File: src/rtl/adder_sum_pipe.sv
// adder_sum_pipe: final two stages of a 64-bit hybrid prefix adder.
// S1 registers the bit-level propagate/generate terms and the eight
// group-resolved carries; S2 fills in the intra-group carries and
// registers sum, carry-out and the optional zero/overflow flags.
// Valid/ready handshake on both sides, full throughput when unstalled.
module adder_sum_pipe #(
    parameter int unsigned FLAG_EN = 1
) (
    input  logic        clk,
    input  logic        rst_n,
    input  logic        in_valid,
    output logic        in_ready,
    input  logic [64:0] bit_p,
    input  logic [64:0] bit_g,
    input  logic [63:0] grp_g,
    input  logic [63:0] grp_p,
    output logic        out_valid,
    input  logic        out_ready,
    output logic [63:0] sum,
    output logic        cout,
    output logic        zero,
    output logic        ovf
);

    logic        s1_v_q, s1_v_d;
    logic        s2_v_q, s2_v_d;
    logic        s1_load, s2_load;

    logic [64:0] p_q, g_q;
    logic [7:0]  rc_q, rc_d;

    logic [63:0] sum_q, sum_d;
    logic        cout_q, cout_d;
    logic        zero_q, zero_d;
    logic        ovf_q, ovf_d;

    logic [63:0] c;
    logic [7:0]  grp_cin;
    logic        carry;

    // Only the group-boundary carries of the prefix tree are consumed.
    logic        unused_prefix;
    assign unused_prefix = ^{grp_p, grp_g};

    // Pick G[8k+7:0] out of the prefix-tree result.
    always_comb begin
        rc_d = '0;
        for (int unsigned k = 0; k < 8; k++) begin
            rc_d[k] = grp_g[8*k+7];
        end
    end

    // Handshake: S1 loads on input transfer, S2 drains S1 when it has room.
    always_comb begin
        in_ready = rst_n && (!s1_v_q || !s2_v_q || out_ready);
        s1_load  = in_valid && in_ready;
        s2_load  = s1_v_q && (!s2_v_q || out_ready);
        s1_v_d   = s1_load ? 1'b1 : (s2_load ? 1'b0 : s1_v_q);
        s2_v_d   = s2_load ? 1'b1 : (out_ready ? 1'b0 : s2_v_q);
    end

    // Intra-group ripple seeded by the resolved carry of the group below;
    // group 0 is seeded by 0 so that c[0] = bit_g[0] (p[0] is always 0).
    always_comb begin
        c       = '0;
        carry   = 1'b0;
        grp_cin = {rc_q[6:0], 1'b0};
        for (int unsigned k = 0; k < 8; k++) begin
            carry = grp_cin[k];
            for (int unsigned j = 0; j < 8; j++) begin
                carry        = g_q[8*k+j] | (p_q[8*k+j] & carry);
                c[8*k+j]     = carry;
            end
        end
        cout_d = g_q[64] | (p_q[64] & c[63]);
        sum_d  = p_q[64:1] ^ c;
        if (FLAG_EN != 0) begin
            zero_d = ~|sum_d;
            ovf_d  = c[63] ^ cout_d;
        end else begin
            zero_d = 1'b0;
            ovf_d  = 1'b0;
        end
    end

    // Stage valid bits.
    always_ff @(posedge clk or negedge rst_n) begin
        if (!rst_n) begin
            s1_v_q <= 1'b0;
            s2_v_q <= 1'b0;
        end else begin
            s1_v_q <= s1_v_d;
            s2_v_q <= s2_v_d;
        end
    end

    // S1 payload: bit-level terms and resolved group carries.
    always_ff @(posedge clk or negedge rst_n) begin
        if (!rst_n) begin
            p_q  <= '0;
            g_q  <= '0;
            rc_q <= '0;
        end else if (s1_load) begin
            p_q  <= bit_p;
            g_q  <= bit_g;
            rc_q <= rc_d;
        end
    end

    // S2 payload: final result, held while stalled.
    always_ff @(posedge clk or negedge rst_n) begin
        if (!rst_n) begin
            sum_q  <= '0;
            cout_q <= 1'b0;
            zero_q <= 1'b0;
            ovf_q  <= 1'b0;
        end else if (s2_load) begin
            sum_q  <= sum_d;
            cout_q <= cout_d;
            zero_q <= zero_d;
            ovf_q  <= ovf_d;
        end
    end

    assign out_valid = s2_v_q;
    assign sum       = sum_q;
    assign cout      = cout_q;
    assign zero      = zero_q;
    assign ovf       = ovf_q;

endmodule
File: config.mk
export PLATFORM = ihp-sg13g2
export DESIGN_NAME = adder_sum_pipe
export DESIGN_NICKNAME = d
export VERILOG_FILES = /design/src/rtl/adder_sum_pipe.sv
export SDC_FILE = /design/constraint.sdc
export NUM_CORES = 1
export LEC_CHECK = 0
export BUFFER_PORTS_ARGS = -buffer_cell sg13g2_buf_2
export CORE_MARGIN = 20
export CORE_UTILIZATION = 45
export CTS_CLUSTER_DIAMETER = 50
export DETAILED_ROUTE_END_ITERATION = 16
export PLACE_DENSITY = 0.8
export RECOVER_POWER = 25
export REMOVE_ABC_BUFFERS = 1
export SLEW_MARGIN = 5
export SYNTH_ARGS = -nofsm -noshare
export SYNTH_HDL_FRONTEND = slang
export SYNTH_SLANG_ARGS = --single-unit
File: constraint.sdc
create_clock -name clk -period 1.4 [get_ports clk]
set_input_delay 0.14 -clock clk [delete_from_list [all_inputs] [get_ports clk]]
set_output_delay 0.14 -clock clk [all_outputs]
set_load 0.03 [all_outputs]
File: ihp-sg13g2_excerpts/config.mk
# Excerpt of ihp-sg13g2/config.mk
# A value set with ?= is a default, which the design's own settings replace.
export DONT_USE_CELLS += \
sg13g2_lgcp_1 \
sg13g2_sighold \
sg13g2_slgcp_1 \
sg13g2_dfrbp_2
export CORE_MARGIN ?= 17.5
export PLACE_DENSITY ?= 0.65
export MIN_ROUTING_LAYER    ?= Metal2
export MAX_ROUTING_LAYER    ?= Metal5
File: ihp-sg13g2_excerpts/tech.lef
# Excerpt of ihp-sg13g2/lef/sg13g2_tech.lef
LAYER Metal1
  TYPE ROUTING ;
  DIRECTION HORIZONTAL ;
  PITCH 0.42 ;
  WIDTH 0.16 ;
END Metal1
LAYER Metal2
  TYPE ROUTING ;
  DIRECTION VERTICAL ;
  PITCH 0.48 ;
  WIDTH 0.20 ;
END Metal2
LAYER Metal3
  TYPE ROUTING ;
  DIRECTION HORIZONTAL ;
  PITCH 0.42 ;
  WIDTH 0.20 ;
END Metal3
LAYER Metal4
  TYPE ROUTING ;
  DIRECTION VERTICAL ;
  PITCH 0.48 ;
  WIDTH 0.20 ;
END Metal4
LAYER Metal5
  TYPE ROUTING ;
  DIRECTION HORIZONTAL ;
  PITCH 0.42 ;
  WIDTH 0.20 ;
END Metal5
# Excerpt of ihp-sg13g2/lef/sg13g2_stdcell.lef
SITE CoreSite
  CLASS CORE ;
  SIZE 0.48 BY 3.78 ;
END CoreSite
File: ihp-sg13g2_excerpts/setRC.tcl
# Excerpt of ihp-sg13g2/setRC.tcl
# Resistance in kohm and capacitance in pF, per um of wire. Final timing uses extracted values instead.
set_layer_rc -layer Metal2 -resistance 2.53519E-03 -capacitance 1.69121E-04
set_layer_rc -layer Metal3 -resistance 1.54329E-03 -capacitance 1.82832E-04
set_layer_rc -layer Metal4 -resistance 6.31424E-04 -capacitance 1.66454E-04
set_layer_rc -layer Metal5 -resistance 6.84051E-04 -capacitance 8.57431E-05
set_wire_rc -signal -resistance 2.07259E-03 -capacitance 1.73072E-04
set_wire_rc -clock -resistance 2.48603E-03 -capacitance 1.44812E-04
File: ihp-sg13g2_excerpts/cells.lib
/* Excerpt of the cell library that the flow read, with its values unchanged. It holds, for a
   selection of cell families, the type with the most instances after synthesis of the first run. It
   also covers part of the worst setup path after synthesis of the first run. Delay tables are given
   for some arcs of that path, cut to the rows and columns near its slews and loads. Of an arc's
   conditions, only those that set its delay on the path are kept. Everything else is left out. */
/* ihp-sg13g2/lib/sg13g2_stdcell_typ_1p20V_25C.lib */
library (sg13g2_stdcell_typ_1p20V_25C) {
  delay_model : table_lookup;
  capacitive_load_unit (1,pf);
  leakage_power_unit : "1pW";
  time_unit : "1ns";
  voltage_unit : "1V";
  nom_temperature : 25;
  nom_voltage : 1.2;
  operating_conditions (sg13g2_stdcell_typ_1p20V_25C) {
    process : 1;
    temperature : 25;
    voltage : 1.2;
  }
  lu_table_template (TIMING_DELAY_7x7ds1) {
    variable_1 : input_net_transition;
    variable_2 : total_output_net_capacitance;
  }
  cell (sg13g2_a21o_1) {
    area : 12.7008;
    pin (X) {
      direction : "output";
      function : "((A1*A2)+B1)";
      max_capacitance : 0.3;
      timing () {
        related_pin : "A1";
        timing_sense : positive_unate;
        timing_type : combinational;
        when : "!B1";
        cell_fall (TIMING_DELAY_7x7ds1) {
          index_1 ("0.0186, 0.0966");
          index_2 ("0.001, 0.0234");
          values ( \
            "0.0920313, 0.15567", \
            "0.121914, 0.18623" \
          );
        }
      }
    }
    pin (A1) {
      direction : "input";
      capacitance : 0.00271758;
    }
    pin (A2) {
      direction : "input";
      capacitance : 0.00280734;
    }
    pin (B1) {
      direction : "input";
      capacitance : 0.00263163;
    }
  }
  cell (sg13g2_buf_4) {
    area : 14.5152;
    pin (X) {
      direction : "output";
      function : "A";
      max_capacitance : 1.2;
      timing () {
        related_pin : "A";
        timing_sense : positive_unate;
        timing_type : combinational;
        cell_fall (TIMING_DELAY_7x7ds1) {
          index_1 ("0.0186, 0.0966, 0.174");
          index_2 ("0.001, 0.0936, 0.156");
          values ( \
            "0.0624446, 0.126646, 0.162059", \
            "0.0998451, 0.165055, 0.200625", \
            "0.124525, 0.191821, 0.227359" \
          );
        }
      }
    }
    pin (A) {
      direction : "input";
      capacitance : 0.00370215;
    }
  }
  cell (sg13g2_dfrbpq_1) {
    area : 48.9888;
    cell_leakage_power : 510.516;
    pin (Q) {
      direction : "output";
      function : "IQ";
      max_capacitance : 0.3;
      timing () {
        related_pin : "CLK";
        timing_sense : non_unate;
        timing_type : rising_edge;
        cell_fall (TIMING_DELAY_7x7ds1) {
          index_1 ("0.0186, 0.0966");
          index_2 ("0.001, 0.0234");
          values ( \
            "0.154285, 0.209118", \
            "0.191894, 0.246853" \
          );
        }
      }
    }
    pin (CLK) {
      direction : "input";
      capacitance : 0.00276968;
    }
    pin (D) {
      direction : "input";
      capacitance : 0.00141962;
    }
    pin (RESET_B) {
      direction : "input";
      capacitance : 0.00508666;
    }
    ff (IQ,IQN) {
      clear : "RESET_B'";
      clocked_on : "CLK";
      next_state : "D";
    }
  }
  cell (sg13g2_mux2_1) {
    area : 18.144;
    cell_leakage_power : 246.339;
    pin (X) {
      direction : "output";
      function : "(!S*A0)+(S*A1)";
      max_capacitance : 0.3;
    }
    pin (A0) {
      direction : "input";
      capacitance : 0.00278055;
    }
    pin (A1) {
      direction : "input";
      capacitance : 0.00288461;
    }
    pin (S) {
      direction : "input";
      capacitance : 0.00505031;
    }
  }
  cell (sg13g2_nand2_1) {
    area : 7.2576;
    cell_leakage_power : 81.2456;
    pin (Y) {
      direction : "output";
      function : "!(A*B)";
      max_capacitance : 0.3;
    }
    pin (A) {
      direction : "input";
      capacitance : 0.00288593;
    }
    pin (B) {
      direction : "input";
      capacitance : 0.00297812;
    }
  }
  cell (sg13g2_nand4_1) {
    area : 10.8864;
    pin (Y) {
      direction : "output";
      function : "!(A*B*C*D)";
      max_capacitance : 0.3;
      timing () {
        related_pin : "A";
        timing_sense : negative_unate;
        timing_type : combinational;
        cell_fall (TIMING_DELAY_7x7ds1) {
          index_1 ("0.0186, 0.0966");
          index_2 ("0.001, 0.0234, 0.039");
          values ( \
            "0.0571422, 0.23621, 0.358715", \
            "0.0832838, 0.269501, 0.392465" \
          );
        }
      }
    }
    pin (A) {
      direction : "input";
      capacitance : 0.00287103;
    }
    pin (B) {
      direction : "input";
      capacitance : 0.00301034;
    }
    pin (C) {
      direction : "input";
      capacitance : 0.00302907;
    }
    pin (D) {
      direction : "input";
      capacitance : 0.00299934;
    }
  }
  cell (sg13g2_nor4_2) {
    area : 21.7728;
    pin (Y) {
      direction : "output";
      function : "!(A+B+C+D)";
      max_capacitance : 0.6;
      timing () {
        related_pin : "C";
        timing_sense : negative_unate;
        timing_type : combinational;
        cell_rise (TIMING_DELAY_7x7ds1) {
          index_1 ("0.0186, 0.0966");
          index_2 ("0.001, 0.0468");
          values ( \
            "0.0914896, 0.366506", \
            "0.115165, 0.392629" \
          );
        }
      }
    }
    pin (A) {
      direction : "input";
      capacitance : 0.00575888;
    }
    pin (B) {
      direction : "input";
      capacitance : 0.00571716;
    }
    pin (C) {
      direction : "input";
      capacitance : 0.00567206;
    }
    pin (D) {
      direction : "input";
      capacitance : 0.00553397;
    }
  }
  cell (sg13g2_o21ai_1) {
    area : 9.072;
    cell_leakage_power : 126.64;
    pin (Y) {
      direction : "output";
      function : "!((A1+A2)*B1)";
      max_capacitance : 0.3;
      timing () {
        related_pin : "A2";
        timing_sense : negative_unate;
        timing_type : combinational;
        cell_rise (TIMING_DELAY_7x7ds1) {
          index_1 ("0.0186, 0.0966, 0.174");
          index_2 ("0.001, 0.0234");
          values ( \
            "0.0584838, 0.216364", \
            "0.0878974, 0.251992", \
            "0.108542, 0.286795" \
          );
        }
      }
    }
    pin (A1) {
      direction : "input";
      capacitance : 0.00337155;
    }
    pin (A2) {
      direction : "input";
      capacitance : 0.0033406;
    }
    pin (B1) {
      direction : "input";
      capacitance : 0.00320963;
    }
  }
  cell (sg13g2_or4_1) {
    area : 14.5152;
    pin (X) {
      direction : "output";
      function : "(A+B+C+D)";
      max_capacitance : 0.3;
      timing () {
        related_pin : "C";
        timing_sense : positive_unate;
        timing_type : combinational;
        cell_fall (TIMING_DELAY_7x7ds1) {
          index_1 ("0.0186, 0.0966");
          index_2 ("0.001, 0.0234");
          values ( \
            "0.166238, 0.252877", \
            "0.191865, 0.279143" \
          );
        }
      }
    }
    pin (A) {
      direction : "input";
      capacitance : 0.00258785;
    }
    pin (B) {
      direction : "input";
      capacitance : 0.00249715;
    }
    pin (C) {
      direction : "input";
      capacitance : 0.00246439;
    }
    pin (D) {
      direction : "input";
      capacitance : 0.00238229;
    }
  }
}
# The excerpt's cells in the synthesized netlist of the first run
# cell_type n total_area_um2
set synth_cell_usage {}
lappend synth_cell_usage {dfrbpq_1 205 10042.7}
lappend synth_cell_usage {mux2_1 169 3066.3}
lappend synth_cell_usage {o21ai_1 64 580.6}
lappend synth_cell_usage {nand2_1 56 406.4}
lappend synth_cell_usage {a21o_1 21 266.7}
lappend synth_cell_usage {nand4_1 6 65.3}
lappend synth_cell_usage {buf_4 2 29.0}
lappend synth_cell_usage {or4_1 2 29.0}
lappend synth_cell_usage {nor4_2 1 21.8}
lappend synth_cell_usage {{types not in the excerpt (23)} 269 2837.5}
lappend synth_cell_usage {total 795 17345.4}

# Worst setup path after synthesis of the first run, arc by arc
# Ideal clock, no wire load.
dict set report synth_launch {
  path_type {register to register}
  launch_clk_at_ns 0.0000
}
# cell_type pins edge_in_out input_slew_ns fanout load_pF arc_delay_ns
set synth_arcs {}
lappend synth_arcs {dfrbpq_1 {CLK -> Q} {rise -> fall} 0.0000 1 0.0084 0.1635}
lappend synth_arcs {buf_8 {A -> X} {fall -> fall} 0.0358 7 0.0197 0.0778}
lappend synth_arcs {a21o_1 {A1 -> X} {fall -> fall} 0.0236 1 0.0036 0.1012}
lappend synth_arcs {buf_4 {A -> X} {fall -> fall} 0.0293 5 0.0169 0.0786}
lappend synth_arcs {a221oi_1 {B2 -> Y} {fall -> rise} 0.0283 2 0.0082 0.1753}
lappend synth_arcs {xor2_1 {B -> X} {rise -> rise} 0.1711 2 0.0066 0.1596}
lappend synth_arcs {nand4_1 {D -> Y} {rise -> fall} 0.0878 1 0.0024 0.1173}
lappend synth_arcs {or4_1 {C -> X} {fall -> fall} 0.0785 1 0.0056 0.2040}
lappend synth_arcs {nor4_2 {C -> Y} {fall -> rise} 0.0506 1 0.0029 0.1127}
lappend synth_arcs {nand4_1 {A -> Y} {rise -> fall} 0.0962 1 0.0032 0.1010}
lappend synth_arcs {o21ai_1 {A2 -> Y} {fall -> rise} 0.0840 1 0.0014 0.0861}
dict set report synth_path_end {
  t_arrival_ns 1.3771
  t_required_ns 1.2710
  slack_ns -0.1062
}

==> run_results.csv, run 1 <==
group,metric,value,unit
synthesis,synth_xor_area_share,3.77,%
job,maxCapViolCount,0,
synthesis,synth_area,17300,µm²
sta,worst_pin_slew,0.332,ns
global_routing,grt_overflow,0,
power_and_ir_drop,ir_drop,11600,µV
worst_setup_path,crit_path_end_kind,"register",
routing,ant_nets,0,
synthesis,synth-simple-area-share,9.54,%
clock_tree,cts.sinks,205,
clock_tree,hold_buffers,0,
sta,relSlewSlack,86.8,%
floorplan,core_area,37800,µm²
synthesis,synth_comb_area_leader,"multiplexers",
floorplan,die_width,236,µm
synthesis,yosysUniqueCellTypes,32,
final_layout,seq_area,10100,µm²
final_layout,syn_to_final_growth,35.6,%
worst_setup_path,cp_max_fo,3,
routing,dr.first_iter.drc_count,515,
global_routing,grt_pass1_wl,59100,µm
placement,dp.cells,1261,
floorplan,io_pins,331,
synthesis,yosysWarningCount,1,
synthesis,synthTopCellsByArea,"dfrbpq_1 (58%), mux2_1 (18%), o21ai_1 (3.3%)",
synthesis,synth.mux.area_fraction,17.8,%
synthesis,syn_inst,795,
final_layout,diodes,0,
global_routing,grt_pass1_vias,8166,
sta,setup_tns,-0.758,ns
routing,vias,7941,
routing,routed_wl,41300,µm
routing,drtPass1Iterations,4,
hold_path,hp-class,"input port to register",
placement,port_buffers,208,
synthesis,synth_top_area_share,57.9,%
floorplan,fp.dieArea,55900,µm²
synthesis,ys_ff_latch,205,
global_routing,antenna_found_initial,0,
routing,wire_per_inst,30.7,µm
run_status,status,"finished with violations",
sta,drv_fanout,0,
clock_tree,worst_setup_hold_path_clk_slew,0.03,ns
clock_tree,clk_latency,0.29,ns
sta,hold_violations,0,
sta,rsz0062_at_grt,"true",
routing,drc,0,
floorplan,start_util,45.9,%
sta,min_period,1.74,ns
synthesis,postSynthAreaPerCell,21.8,µm²
worst_setup_path,crit_type,"register to register",
sta,setup_ws,-0.337,ns
clock_tree,cts_root_buffer,"buf_8",
final_layout,fillers,1785,
final_layout,drive_gt1_share,25.9,%
sta,finalMaxSlewViolations,0,
power_and_ir_drop,p_total,0.0214,W
clock_tree,cts_tree,"built",
global_routing,grt_max_degree,9,
synthesis,yosys.area.top_type,"dfrbpq_1",
worst_setup_path,cp.arrival,1.89,ns
final_layout,final_util,62.3,%
synthesis,yosysSeqAreaShare,57.9,%
placement,dp_hpwl,32600,µm
clock_tree,cts_buffer_depth,3,
sta,fin_skew,0.00934,ns
final_layout,nNetsFinal,1588,
floorplan,n_tap_cell,0,
routing,vias_per_cell,5.91,
worst_setup_path,start_kind,"register",
sta,finalSetupViolations,8,
power_and_ir_drop,leakage,1090,nW
power_and_ir_drop,powerDensity,912,nW/µm²
floorplan,rows,51,
clock_tree,numCtsBuffers,41,
sta,finalCritPeriodShare,124,%
worst_setup_path,cp.required,1.56,ns
clock_tree,htreeDepth,3,
synthesis,synth_compound_gate_area_share,8.31,%
final_layout,multi_input_area,6930,µm²
final_layout,instances_no_fill,1343,
floorplan,die_y,236,µm
sta,max_freq,576,MHz
global_routing,gr-usage-all-layers,9.32,%
sta,whs,0.0459,ns
run_status,violations,"negative setup slack",
placement,place.gp.congestion,0.538,
## kinds of logic after synthesis
| group | after synthesis |
|---|---|
| multiplexers | 170 |
| buffers and inverters | 59 |
| flip-flops | 205 |
| XOR/XNOR | 45 |
| AO/OA/AOI/OAI | 138 |
| AND/OR/NAND/NOR | 178 |
## metal layers
| layer | GRT usage [%] | part of all wire (%) | wire length (µm) | up-vias |
|---|---|---|---|---|
| Metal2 | 23.6 | 54 | 22300 | 3612 |
| Metal4 | 0.456 | 4.1 | 1690 | 0 |
| Metal3 | 14.3 | 42 | 17300 | 230 |
| Metal5 | 0 | 0 | 0 | - |
| Metal1 | - | - | - | 4099 |
## final cells by class
type	instances	area share, %
Sequential cell	205	42.8
Multi-Input combinational cell	531	29.4
Timing Repair Buffer	529	19.3
Clock buffer	47	7.68
Clock inverter	13	0.424
Inverter	18	0.417
## cells in the mapped netlist, drive strengths merged
cell type  instances
and4               4
a22oi              6
nor3              10
or4                2
nand2             56
xnor2             24
or2               14
a21o              21
nand2b             5
or3               11
dfrbpq           205
nand3              7
mux2             170
o21ai             64
nor4               7
nor2b              5
inv               18
buf               41
nand4              6
and3              19
xor2              21
nand3b             1
a221oi            17
a21oi             30
nor2              21
and2              10
## worst paths after layout
path	start	end	slack (ns)	cells past startpoint
hold reg to reg	sum[13]	sum[13]	0.28	2
min in group asynchronous	rst_n	p_q[26]	0.32	2
hold / removal	bit_g[9]	g_q[9]	0.05	2
setup reg to reg	p_q[16]	sum[19]	-0.34	16
max in group asynchronous	rst_n	sum[5]	0.14	5
setup / recovery	p_q[16]	sum[19]	-0.34	16
## worst max-delay path, cell delays in order (launching register included)
cell      delay [ns]
dfrbpq_1        0.18
a21o_1          0.13
a221oi_1        0.15
buf_2           0.15
buf_8           0.09
and3_1          0.15
buf_1           0.09
buf_1           0.07
buf_1           0.08
buf_1           0.07
buf_1           0.07
buf_1           0.08
buf_1           0.07
buf_1           0.07
buf_2           0.08
nor2_2          0.03
o21ai_1         0.07
## state kept, by name (all words and copies together), names as in the netlist
register and flops:
rc_q 7, ovf 1, cout 1, out_valid 1
p_q 64, zero 1, g_q 65, sum 64
s1_v_q 1
## report_power, final
part	switching, W	internal [W]
Combinational	0.00274	0.00224
Clock	0.00197	0.00415
Sequential	0.000570	0.00977
## per-stage QoR
stage	instance area, µm²	worst slack, ns
after floorplan	17000	-2.69
after global placement	21300	-0.331
after detailed placement	21300	-0.346
after CTS	23200	-0.305
after global routing	23500	-0.435
final	23500	-0.337
## cell usage in the layout (no fill, tap or decap), drive strengths merged
| cell | netlist | routed |
|---|---|---|
| buf | 41 | 576 |
| dfrbpq | 205 | 205 |
| mux2 | 170 | 170 |
| o21ai | 64 | 64 |
| nand2 | 56 | 56 |
| inv | 18 | 31 |
| a21oi | 30 | 30 |
| xnor2 | 24 | 24 |
| xor2 | 21 | 21 |
| a21o | 21 | 21 |
| nor2 | 21 | 21 |
| and3 | 19 | 19 |
| a221oi | 17 | 17 |
| or2 | 14 | 14 |
| or3 | 11 | 11 |
| and2 | 10 | 10 |
| nor3 | 10 | 10 |
| nand3 | 7 | 7 |
| nor4 | 7 | 7 |
| a22oi | 6 | 6 |
| nand4 | 6 | 6 |
| nand2b | 5 | 5 |
| nor2b | 5 | 5 |
| and4 | 4 | 4 |
| or4 | 2 | 2 |
| nand3b | 1 | 1 |
## timing repair
action                                  CTS  global route
endpoints found under the setup margin   31            37
setup buffers                             3            23
gates resized for setup                   8            35
pin swaps                                 6            35
Power figures use the tool's default switching activity.
==> inputs of run 2 (changes only) <==
HOLD_SLACK_MARGIN = 0.15   (was default)
==> run_results.csv, run 2 (synthesized netlist as in run 1, its figures left out) <==
group,metric,value,unit
run_status,status,"finished with violations",
run_status,violations,"negative setup slack",
routing,drc,0,
worst_setup_path,cp_common_cell,"o21ai_1",
final_layout,most-common-layout-cells,"buf_1 (268), buf_2 (235), dfrbpq_1 (194)",
job,maxCapViolCount,0,
power_and_ir_drop,powerDensity,847,nW/µm²
sta,relSlewSlack,86.6,%
final_layout,largest_reg_flops,65,
routing,vias,8677,
worst_setup_path,cp_slowest_cell,"and4_1",
clock_tree,numCtsBuffers,41,
routing,vias_per_cell,5.88,
clock_tree,htreeDepth,3,
global_routing,grt_pass1_wl,66800,µm
worst_setup_path,crit_type,"register to register",
power_and_ir_drop,pwr-share-seq,47.6,%
power_and_ir_drop,switching_share,25.0,%
sta,hold_violations,0,
power_and_ir_drop,p_switching,0.00544,W
worst_setup_path,path_cells,"and3_1 > a221oi_1 > o21ai_1 > buf_2 > buf_4 > o21ai_1 > a22oi_1 > and4_1 > nand4_1 > o21ai_1",
sta,worst_pin_slew,0.336,ns
worst_setup_path,cp.arrival,1.84,ns
clock_tree,cts.sinks,205,
sta,setup_tns,-0.454,ns
clock_tree,clk_latency,0.29,ns
final_layout,diodes,0,
placement,pre_cts_slack,-0.346,ns
power_and_ir_drop,combPwrFrac,24.1,%
power_and_ir_drop,p_clk_share,28.3,%
floorplan,die_y,236,µm
routing,ant_nets,0,
placement,dp_hpwl,32600,µm
routing,dr.first_iter.drc_count,581,
routing,routed_wl,46200,µm
sta,min_period,1.69,ns
global_routing,grt_pass1_vias,8898,
final_layout,drive_gt1_share,23.5,%
sta,whs,0.219,ns
sta,rsz0062_at_grt,"true",
worst_setup_path,crit_path_end_kind,"register",
final_layout,nNetsFinal,1720,
worst_setup_path,start_kind,"register",
clock_tree,worst_setup_hold_path_clk_slew,0.03,ns
placement,place.gp.congestion,0.538,
sta,finalSetupViolations,6,
global_routing,grt_overflow,0,
global_routing,antenna_found_initial,0,
final_layout,final_area,25700,µm²
worst_setup_path,cp_max_fo,2,
sta,finalCritPeriodShare,121,%
floorplan,start_util,45.9,%
worst_setup_path,cp.required,1.55,ns
power_and_ir_drop,intPower,0.0163,W
sta,drv_fanout,0,
global_routing,grt_max_degree,9,
floorplan,core_area,37800,µm²
final_layout,final_common_cell,"buf_1",
hold_path,hp-class,"input port to register",
floorplan,fp.dieArea,55900,µm²
sta,setup_ws,-0.291,ns
sta,fin_skew,0.00870,ns
clock_tree,cts_tree,"built",
routing,drtPass1Iterations,5,
clock_tree,cts_root_buffer,"buf_8",
floorplan,io_pins,331,
sta,max_freq,591,MHz
clock_tree,cts_buffer_depth,3,
placement,port_buffers,208,
worst_setup_path,max_stage_delay,0.21,ns
power_and_ir_drop,leakage,1020,nW
final_layout,syn_to_final_growth,48.1,%
final_layout,largest_register,"g_q",
floorplan,n_tap_cell,0,
power_and_ir_drop,ir_drop,12200,µV
global_routing,gr-usage-all-layers,10.6,%
sta,finalMaxSlewViolations,0,
placement,dpl_cell_area,21300,µm²
floorplan,rows,51,
floorplan,die_width,236,µm
routing,wire_per_inst,31.3,µm
## run 2: power by group through the flow
stage	Sequential [W]	Clock, W	Combinational, W
finish	0.0104	0.00615	0.00525
global route	0.0105	0.00639	0.00564
CTS	0.0103	0.00613	0.00511
detailed placement	0.0104	0	0.00481
global placement	0.0103	0	0.00472
floorplan	0.0111	0	0.00195
## run 2: final cells by class
class / count / area [µm²]
Fill cell: 1592 / 12100
Multi-Input combinational cell: 531 / 6920
Clock buffer: 47 / 1810
Sequential cell: 205 / 10100
Inverter: 18 / 98.0
Timing Repair Buffer: 661 / 6710
Clock inverter: 13 / 99.8
## run 2: metal layers
metal   wire, µm  part of all wire [%]  track usage (%)  vias to the layer above
Metal1         -                     -                -                     4362
Metal2     25100                    54             27.9                     3994
Metal3     18100                    39             14.7                      321
Metal4      3030                   6.6             1.43                        0
Metal5         0                     0                0                        -
## run 2: worst max-delay path, delay by kind of cell, from the launching register on
family	cells	cell delay (ns)
compound gates	5	0.64
buf+inv	2	0.24
flops	1	0.20
simple gates	3	0.48
## run 2: worst paths after layout
check	from	slack [ns]	end	cells after the start
max	p_q[4]	-0.29	zero	10
min	in_valid	0.22	p_q[25]	4
max reg2reg	p_q[4]	-0.29	zero	10
min reg2reg	sum[13]	0.28	sum[13]	2
max in group asynchronous	rst_n	0.09	p_q[3]	5
min in group asynchronous	rst_n	0.33	p_q[26]	2
## run 2: per-stage QoR
step	utilization [%]	total power, W	instances
2_1_floorplan	-	0.0130	754
4_1_cts	67.5	0.0216	1461
3_3_place_gp	56.4	0.0150	1260
3_5_place_dp	56.4	0.0152	1261
6_report	68.1	0.0218	1475
5_1_grt	68.1	0.0225	1475
## run 2: what timing repair did
action	CTS	global route
endpoints found under the setup margin	31	54
hold endpoints to repair	138	0
gates resized for setup	8	38
setup buffers	3	16
hold buffers	137	0
pin swaps	6	34
